[config.mk]
export PLATFORM = asap7
export DESIGN_NAME = lbm_moment_div_ctrl
export DESIGN_NICKNAME = d
export VERILOG_FILES = /design/src/rtl/lbm_pkg.sv /design/src/rtl/lbm_moment_sum.sv /design/src/rtl/lbm_moment_div_ctrl.sv
export SDC_FILE = /design/constraint.sdc
export NUM_CORES = 2
export LEC_CHECK = 0
export ABC_AREA = 0
export BUFFER_PORTS_ARGS = -buffer_cell BUFx2_ASAP7_75t_R
export CAP_MARGIN = 20
export CORE_MARGIN = 1.2
export CORE_UTILIZATION = 62
export CORNER = BC
export CTS_CLUSTER_DIAMETER = 5
export DETAILED_ROUTE_END_ITERATION = 10
export HOLD_SLACK_MARGIN = 3.0
export PLACE_DENSITY = 0.93
export SYNTH_ARGS = -nofsm -noshare
export SYNTH_HDL_FRONTEND = slang
export SYNTH_HIERARCHICAL = 1
export SYNTH_MINIMUM_KEEP_SIZE = 0
export SYNTH_SLANG_ARGS = --single-unit
export TNS_END_PERCENT = 20
[constraint.sdc]
# times in ps, capacitances in fF
create_clock -name clk -period 2780 [get_ports clk]
set_clock_uncertainty 10 [all_clocks]
set_input_delay 556 -clock clk [delete_from_list [all_inputs] [get_ports clk]]
set_output_delay 556 -clock clk [all_outputs]
set_load 3 [all_outputs]
[src/rtl/lbm_pkg.sv]
// Shared D2Q9 constants, saturation helper and FSM state type for the moment/divider stage.
package lbm_pkg;

   localparam int unsigned DirRest = 0;
   localparam int unsigned DirE    = 1;
   localparam int unsigned DirN    = 2;
   localparam int unsigned DirW    = 3;
   localparam int unsigned DirS    = 4;
   localparam int unsigned DirNe   = 5;
   localparam int unsigned DirNw   = 6;
   localparam int unsigned DirSw   = 7;
   localparam int unsigned DirSe   = 8;
   localparam int unsigned NumDirs = 9;

   typedef enum logic [2:0] {
      StIdle,
      StSum,
      StXs,
      StXw,
      StYs,
      StYw,
      StOut
   } lbm_state_e;

   // Clamp a sign-extended value into the signed range of a w-bit word (w <= 63).
   function automatic logic signed [63:0] saturate_w(input logic signed [63:0] v,
                                                     input int unsigned w);
      logic signed [63:0] hi;
      logic signed [63:0] lo;
      hi = (64'sd1 <<< (w - 1)) - 64'sd1;
      lo = -hi - 64'sd1;
      if (v > hi) return hi;
      else if (v < lo) return lo;
      else return v;
   endfunction

endpackage

[src/rtl/lbm_moment_sum.sv]
// Combinational D2Q9 moment sums (rho, mx, my) with WIDTH+4-bit accumulation and
// saturation back to signed WIDTH.
module lbm_moment_sum
   import lbm_pkg::*;
#(
   parameter int unsigned WIDTH = 32
) (
   input  logic [NumDirs*WIDTH-1:0] f,
   output logic [WIDTH-1:0]         rho,
   output logic [WIDTH-1:0]         mx,
   output logic [WIDTH-1:0]         my
);

   localparam int unsigned SW = WIDTH + 4;

   logic signed [SW-1:0] fe [NumDirs];
   logic signed [SW-1:0] rho_w;
   logic signed [SW-1:0] mx_w;
   logic signed [SW-1:0] my_w;

   always_comb begin
      for (int i = 0; i < NumDirs; i++) begin
         fe[i] = {{4{f[i*WIDTH+WIDTH-1]}}, f[i*WIDTH +: WIDTH]};
      end
      rho_w = fe[DirRest] + fe[DirE] + fe[DirN] + fe[DirW] + fe[DirS]
            + fe[DirNe] + fe[DirNw] + fe[DirSw] + fe[DirSe];
      mx_w  = fe[DirE] + fe[DirNe] + fe[DirSe] - fe[DirW] - fe[DirNw] - fe[DirSw];
      my_w  = fe[DirN] + fe[DirNe] + fe[DirNw] - fe[DirS] - fe[DirSw] - fe[DirSe];
      rho   = WIDTH'(saturate_w(64'(rho_w), WIDTH));
      mx    = WIDTH'(saturate_w(64'(mx_w), WIDTH));
      my    = WIDTH'(saturate_w(64'(my_w), WIDTH));
   end

endmodule

[src/rtl/lbm_moment_div_ctrl.sv]
// D2Q9 moment stage: sums one node, drives ux=mx/rho then uy=my/rho through an external
// start/busy/valid divider. Define LBM_MOM_SAT_EN to saturate faulted quotients instead of 0.
module lbm_moment_div_ctrl
   import lbm_pkg::*;
#(
   parameter int unsigned WIDTH = 32,
   parameter int unsigned FBITS = 24
) (
   input  logic                     clk,
   input  logic                     rst,
   input  logic                     in_valid,
   output logic                     in_ready,
   input  logic [NumDirs*WIDTH-1:0] f_in,
   output logic                     out_valid,
   input  logic                     out_ready,
   output logic [WIDTH-1:0]         rho_out,
   output logic [WIDTH-1:0]         ux_out,
   output logic [WIDTH-1:0]         uy_out,
   output logic [1:0]               err_out,
   output logic                     div_start,
   output logic [WIDTH-1:0]         div_x,
   output logic [WIDTH-1:0]         div_y,
   input  logic                     div_busy,
   input  logic                     div_valid,
   input  logic                     div_dbz,
   input  logic                     div_ovf,
   input  logic [WIDTH-1:0]         div_q
);

   if (FBITS >= WIDTH) begin : g_fbits_chk
      $error("FBITS must be smaller than WIDTH");
   end

   lbm_state_e               state_q;
   logic [NumDirs*WIDTH-1:0] f_q;
   logic [WIDTH-1:0]         rho_q, ux_q, uy_q, my_q;
   logic [WIDTH-1:0]         div_x_q, div_y_q;
   logic [1:0]               err_q;
   logic                     in_ready_q, out_valid_q, div_start_q;
   logic [WIDTH-1:0]         rho_s, mx_s, my_s;
   logic [WIDTH-1:0]         fault_v;
   logic                     div_done;

   lbm_moment_sum #(
      .WIDTH(WIDTH)
   ) u_sum (
      .f  (f_q),
      .rho(rho_s),
      .mx (mx_s),
      .my (my_s)
   );

   assign div_done = div_valid | div_dbz | div_ovf;

   // Quotient substituted when the divider flags a fault; div_x_q is the live numerator.
   always_comb begin
      fault_v = '0;
`ifdef LBM_MOM_SAT_EN
      if (div_dbz && (div_x_q == '0)) fault_v = '0;
      else if (!div_x_q[WIDTH-1])     fault_v = {1'b0, {(WIDTH-1){1'b1}}};
      else                            fault_v = {1'b1, {(WIDTH-1){1'b0}}};
`endif
   end

   always_ff @(posedge clk or posedge rst) begin
      if (rst) begin
         state_q     <= StIdle;
         f_q         <= '0;
         rho_q       <= '0;
         ux_q        <= '0;
         uy_q        <= '0;
         my_q        <= '0;
         div_x_q     <= '0;
         div_y_q     <= '0;
         err_q       <= '0;
         in_ready_q  <= 1'b1;
         out_valid_q <= 1'b0;
         div_start_q <= 1'b0;
      end else begin
         div_start_q <= 1'b0;
         unique case (state_q)
            StIdle: begin
               if (in_valid) begin
                  f_q        <= f_in;
                  err_q      <= '0;
                  in_ready_q <= 1'b0;
                  state_q    <= StSum;
               end
            end
            StSum: begin
               rho_q <= rho_s;
               my_q  <= my_s;
               // Hold off while a divider op abandoned by reset is still draining.
               if (!div_busy) begin
                  div_x_q     <= mx_s;
                  div_y_q     <= rho_s;
                  div_start_q <= 1'b1;
                  state_q     <= StXs;
               end
            end
            StXs: state_q <= StXw;
            StXw: begin
               if (div_done) begin
                  ux_q        <= (div_dbz | div_ovf) ? fault_v : div_q;
                  err_q       <= err_q | {div_ovf, div_dbz};
                  div_x_q     <= my_q;
                  div_start_q <= 1'b1;
                  state_q     <= StYs;
               end
            end
            StYs: state_q <= StYw;
            StYw: begin
               if (div_done) begin
                  uy_q        <= (div_dbz | div_ovf) ? fault_v : div_q;
                  err_q       <= err_q | {div_ovf, div_dbz};
                  out_valid_q <= 1'b1;
                  state_q     <= StOut;
               end
            end
            StOut: begin
               if (out_ready) begin
                  out_valid_q <= 1'b0;
                  in_ready_q  <= 1'b1;
                  state_q     <= StIdle;
               end
            end
            default: state_q <= StIdle;
         endcase
      end
   end

   assign in_ready  = in_ready_q;
   assign out_valid = out_valid_q;
   assign rho_out   = rho_q;
   assign ux_out    = ux_q;
   assign uy_out    = uy_q;
   assign err_out   = err_q;
   assign div_start = div_start_q;
   assign div_x     = div_x_q;
   assign div_y     = div_y_q;

endmodule

=== Word-level counts from Yosys, hierarchy flattened ===
Index checks and enable logic that the tools add are counted.

* Register bits after elaboration: 488
* Input port bits: 328
* Output and inout port bits: 165
* Logic and storage cells: 96

* $add $sub $neg: 18
* Magnitude comparators: 6
* Equal/unequal tests: 12
* Multiplexer cells: 28
* Bitwise operators: 5
* Reductions and logical operators: 15

{| class="wikitable"
|+ Operators by type and width
! operator !! number
|-
| 32-bit two-way mux || 9
|-
| 36-bit by 32-bit adder with 36-bit output || 6
|-
| 36-bit by 32-bit subtractor with 36-bit output || 6
|-
| 36-bit by 32-bit > comparator with 1-bit output, second input constant || 3
|-
| 36-bit by 32-bit less-than comparator with 1-bit output, second input constant || 3
|-
| 33-bit by 32-bit adder with 34-bit output || 3
|-
| 32-bit by 32-bit adder with 33-bit output || 3
|-
| 32-bit one-hot mux with 2 select lines || 1
|-
| 3-bit one-hot mux with 7 select lines || 1
|-
| 3-bit two-way mux || 5
|-
| 3-bit AND reduction || 4
|-
| 2-bit inequality test, second input constant || 5
|-
| 3-bit == test, second input constant || 3
|-
| 2-bit AND reduction || 4
|-
| 2-bit nonzero test || 4
|-
| 3-bit by 2-bit == test with 1-bit output, second input constant || 2
|-
| 1-bit two-way mux || 6
|-
| 1-bit one-hot mux with 2 select lines || 3
|-
| 5-bit AND reduction || 1
|-
| 2-bit two-way mux || 2
|-
| 2-bit one-hot mux with 2 select lines || 1
|-
| 3-bit by 1-bit == test with 1-bit output, second input constant || 1
|-
| 3-bit zero test || 1
|-
| 1-bit bitwise OR || 3
|-
| 4 further kinds || 4
|}

=== Logic depth before layout (Yosys ltp) ===
* Word-level depth: 11
* Mapped depth: 25
* Mapped depth without buffers: 24

=== Cells and area by module ===
The synthesis kept the hierarchy.

{| class="wikitable"
|+ By module, submodules not included
! module !! instances !! cells each !! area each (µm²) !! seq. area each (µm²)
|-
| lbm_moment_div_ctrl || 1 || 2207 || 325.703 || 184.991
|-
| lbm_moment_sum || 1 || 2027 || 238.631 || 0.000
|}

=== Least setup slack after synthesis ===
No wires, ideal clock.

* Kind: input port to flip-flop
* Start point: input port div_valid
* End point: register uy_q[6], in the netlist uy_out[6]
* Library setup time: 14.7 ps
* Arrival: 675.8 ps
* Data required time: 2755.3 ps
* Setup slack: 2079.6 ps
* Cell stages on the path: 6
* Path buffers: 2
* Cells stage by stage: NOR3x1 > OR4x1 > BUFx3 > BUFx2 > NAND2x1 > OA21x2

* Longest elaborated chain between the ends: 3

{| class="wikitable"
|+ Ends and longest elaborated chain
! item !! RTL line !! RTL
|-
| from (decl) || lbm_moment_div_ctrl.sv:24 || <nowiki>input logic div_valid,</nowiki>
|-
| 1-bit bitwise OR (2 in a row) || lbm_moment_div_ctrl.sv:53 || <nowiki>assign div_done = div_valid | div_dbz | div_ovf;</nowiki>
|-
| 2-bit AND reduction (no line) || - ||
|-
| to (signal assigned) || lbm_moment_div_ctrl.sv:114 || <nowiki>uy_q <= (div_dbz | div_ovf) ? fault_v : div_q;</nowiki>
|-
| to (decl) || lbm_moment_div_ctrl.sv:36 || <nowiki>logic [WIDTH-1:0] rho_q, ux_q, uy_q, my_q;</nowiki>
|}

Every way passes these cells.
A chain may end at the register's enable or synchronous reset.

=== Worst setup path after layout ===
* Start point: input port in_valid
* End point: register f_q[136]

* Longest elaborated chain between the ends: 1

{| class="wikitable"
|+ Ends and longest elaborated chain
! item !! RTL line !! RTL
|-
| from (decl) || lbm_moment_div_ctrl.sv:11 || <nowiki>input logic in_valid,</nowiki>
|-
| 2-bit AND reduction (no line) || - ||
|-
| to (signal assigned) || lbm_moment_div_ctrl.sv:84 || <nowiki>f_q <= f_in;</nowiki>
|-
| to (decl) || lbm_moment_div_ctrl.sv:35 || <nowiki>logic [NumDirs*WIDTH-1:0] f_q;</nowiki>
|}

Every way passes these cells.

==> key figures <==
Floorplan
  – Num ports: 493
  – Die area: 1060 um2
  – Die Y: 32.6 um
  – Die X: 32.6 um
  – Core region area: 901 um2
  – Initial Util: 62.6%
  – Num rows: 111

Detailed routing
  – Drt pass-1 iters: 5
  – M4 wire len: 2570 um
  – Residual DRC: 0
  – M3 WL: 6690 um
  – Final ANT Viol Nets: 0
  – Routed wire per std cell: 2.49 um
  – M2 WL: 3710 um
  – Routed vias/inst: 7.39
  – Routed wire length: 13600 um
  – DRC violation total after the first TritonRoute iteration: 1258
  – Via Count: 40420

Job
  – Max Cap Violations: 0

Critical path
  – R2r setup slk: 2041 ps
  – FF-to-FF End: rho_out[15]
  – Cells on worst reg2reg path: 19
  – Worst Setup Start Kind: input pin
  – CP cell instances: BUFx2, INVx1, OR4x2, BUFx6f, BUFx3, BUFx6f, NAND2x1, OA21x2
  – Worst path slowest cell: BUFx6f
  – Buf/Inv on CP: 5
  – CP dominant cell by count: BUFx6f
  – Crit path kind: input pin to flip-flop
  – R2R Path Start: f_q[255]
  – Critical path peak fanout: 113
  – CP required: 2830 ps
  – Slowest stage delay, CP: 65 ps
  – Crit path max-delay family: buffers and inverters
  – CP arrival: 937 ps
  – Worst setup EP type: flip-flop

Clock network
  – CTS sink cnt: 488
  – Clk Latency, worst-skew pair: 81 ps
  – Setup repair bufs after CTS: 0
  – Reg clk slew, reported paths: 9 ps
  – Longest Clk Path Bufs: 3
  – H-Tree Depth: 3
  – Hold_buf cts: 0
  – CTS tree: built
  – Cts bufs inserted: 69
  – Resize count post-CTS: 0
  – Root Buffer: BUFx8

Final layout
  – Antenna diode count: 0
  – Final #Nets: 5945
  – Fillers: 3547
  – Share of cells above drive strength 1: 34.4%
  – Fin cells: 5473
  – Synth-to-layout area growth: 14.6%

Global route
  – Remaining global-route overflow: 0
  – Global-route usage over all layers: 15.2%
  – Largest net degree at the start of global routing: 138
  – First-pass GRT wire length: 20800 um
  – Vias in the first global route: 37842

Run status
  – Outcome: finished, final reports clean

Placed design
  – Dpl ws: 1804 ps
  – Placed Cells: 5344
  – GP Congestion: 0.637
  – Hpwl dp: 10600 um
  – Port Buffer Count: 492

Logic synthesis
  – Yosys warns: 33
  – Yosys reg bits: 488
  – Post-Syn Area per Cell: 0.133 um2
  – Register area share after synthesis: 32.8%
  – Top FF cell, synth: DFFASRHQNx1
  – Post-Synthesis Cells: 4234
  – Unique masters post-synth: 48
  – Ys async rst share: 100%
  – Netlist Area Pre-Place: 564 um2

Timing
  – Final worst-path cycle share: 31.9%
  – RSZ-0062 raised after global routing: false
  – Max Transition Viols Final: 0
  – Hold Fails Final Rpt: 0
  – Finish-stage setup viols: 0
  – Slew HR: 2.58%
  – Worst-margin pin slew: 312 ps
  – Setup TNS: 0 ps
  – Max Freq: 1130 MHz
  – Minimum clock period: 887 ps
  – Final worst slack: 1893 ps

Hold path
  – Worst min-delay path class: flip-flop to flip-flop
  – Min-delay src: out_valid
  – Hold Path End: out_valid
  – WHS Path Cells: 1
[worst reg2reg max path, stage delays in order (launching register included)]
cell and delay [ps]:
DFFASRHQNx1 46, INVx1 39, FAx1 73, INVx1 23, FAx1 69, INVx1 25, FAx1 47, INVx1 16
FAx1 87, XOR2x2 46, AND2x2 15, INVx1 10, OR4x1 29, OA22x2 20, OA211x2 27, XNOR2x1 19
NOR2x1 11, AO31x2 44, AO32x1 41, OA21x2 22
[kinds of logic after synthesis]
logic type | count (synthesis) | share of synthesized area (%)
buffers and inverters | 1235 | 11.5
XOR/XNOR | 229 | 6.52
adder cells (fa/ha/maj) | 555 | 19.1
AND/OR/NAND/NOR | 816 | 12.9
AO/OA/AOI/OAI | 910 | 17.2
other | 1 | 0.00775
flip-flops | 488 | 32.8
[synth_stat cells, types with 4 or more instances]
library cell  instances  area [um2]
OA22x2               24        3.50
OAI21x1              51        5.95
BUFx12f              22        5.77
BUFx6f               19        2.77
AND3x1               16        1.40
AO31x2                4       0.933
OR4x1                59        6.02
OA21x2              518        52.9
XNOR2x2             119        19.1
OA31x2               11        2.41
MAJx2                77        10.1
XNOR2x1               5       0.875
AOI211x1              4       0.700
XOR2x2              105        16.8
AND2x2              112        9.80
AND4x1               13        1.33
AO21x2               60        6.12
OA211x2              31        3.62
INVx1              1073        46.9
OR2x2                78        6.82
AO21x1              163        14.3
NOR2x1               22        1.92
NAND2x1             443        38.8
BUFx2                76        5.54
AO221x1               5       0.729
BUFx3                41        3.59
DFFASRHQNx1         488         185
AOI21x1              12        1.40
AOI22x1               6       0.875
OR3x1                65        5.69
FAx1                478        97.6
[worst max-delay path by stage]
stage | from | to | slack [ps] | cells past startpoint
after floorplan | rst | in_ready | 958 | 1
after global routing | in_valid | f_q[31] | 1893 | 8
after detailed placement | in_valid | f_q[7] | 1804 | 8
after global placement | in_valid | f_q[7] | 1809 | 8
final | in_valid | f_q[136] | 1893 | 8
after CTS | in_valid | f_q[137] | 1882 | 8
[sequential cells by signal (all words and copies together), names as in the netlist]
register	count
div_start	1
div_x	32
div_y	32
err_out	2
f_q	288
in_ready	1
my_q	32
out_valid	1
rho_out	32
state_q	3
ux_out	32
uy_out	32
[through the flow]
step	util, %	hold slack [ps]	instance area, um2
finish	71.7	29.8	647
global route	71.7	31.6	647
CTS	71.7	30.3	646
detailed placement	68.0	30.1	613
global placement	68.0	29.5	613
floorplan	-	28.2	586
[layer usage]
layer	vias up	share of wire, %	track usage [%]
M1	13258	-	-
M4	535	19	5.82
M5	22	4.8	4.70
M3	4564	49	30.6
M7	-	0.073	0.0885
M6	4	0.10	0
M2	22037	27	34.0
[final cells by class]
type,count,area (um2),area share [%]
Sequential cell,488,185,28.6
Clock inverter,47,10.1,1.56
Timing Repair Buffer,507,38.0,5.88
Tap cell,278,8.11,1.25
Multi-Input combinational cell,2510,314,48.6
Tie cell,488,21.3,3.30
Inverter,1075,47.1,7.28
Clock buffer,80,22.5,3.48
[cell usage in the layout, fill, tap and decap left out, drive strengths merged, types with 3 or more instances in the layout]
cell,netlist,routed
AOI21,12,12
OA31,11,11
NAND3,3,3
OR4,59,59
AND2,113,113
OA221,3,3
OR2,78,78
AOI211,4,4
OA211,31,31
XOR2,105,105
OA21,518,518
OAI22,3,3
OAI21,51,51
NAND2,443,443
NOR2,22,22
OR3,65,65
FA,478,478
MAJ,77,77
AO22,4,4
AO221,5,5
AND4,13,13
AO31,4,4
XNOR2,124,124
AO21,223,223
AOI221,3,3
TIEHI,1,488
OA22,24,24
AOI22,6,6
AND3,16,16
INV,1075,1101
OA222,3,3
CKINVDC,0,21
BUF,160,587
AO32,3,3
DFFASRHQN,488,488
Power is left out: the tool's default activity adds up to more than one toggle a clock period on the data nets, which glitch-free logic cannot reach.
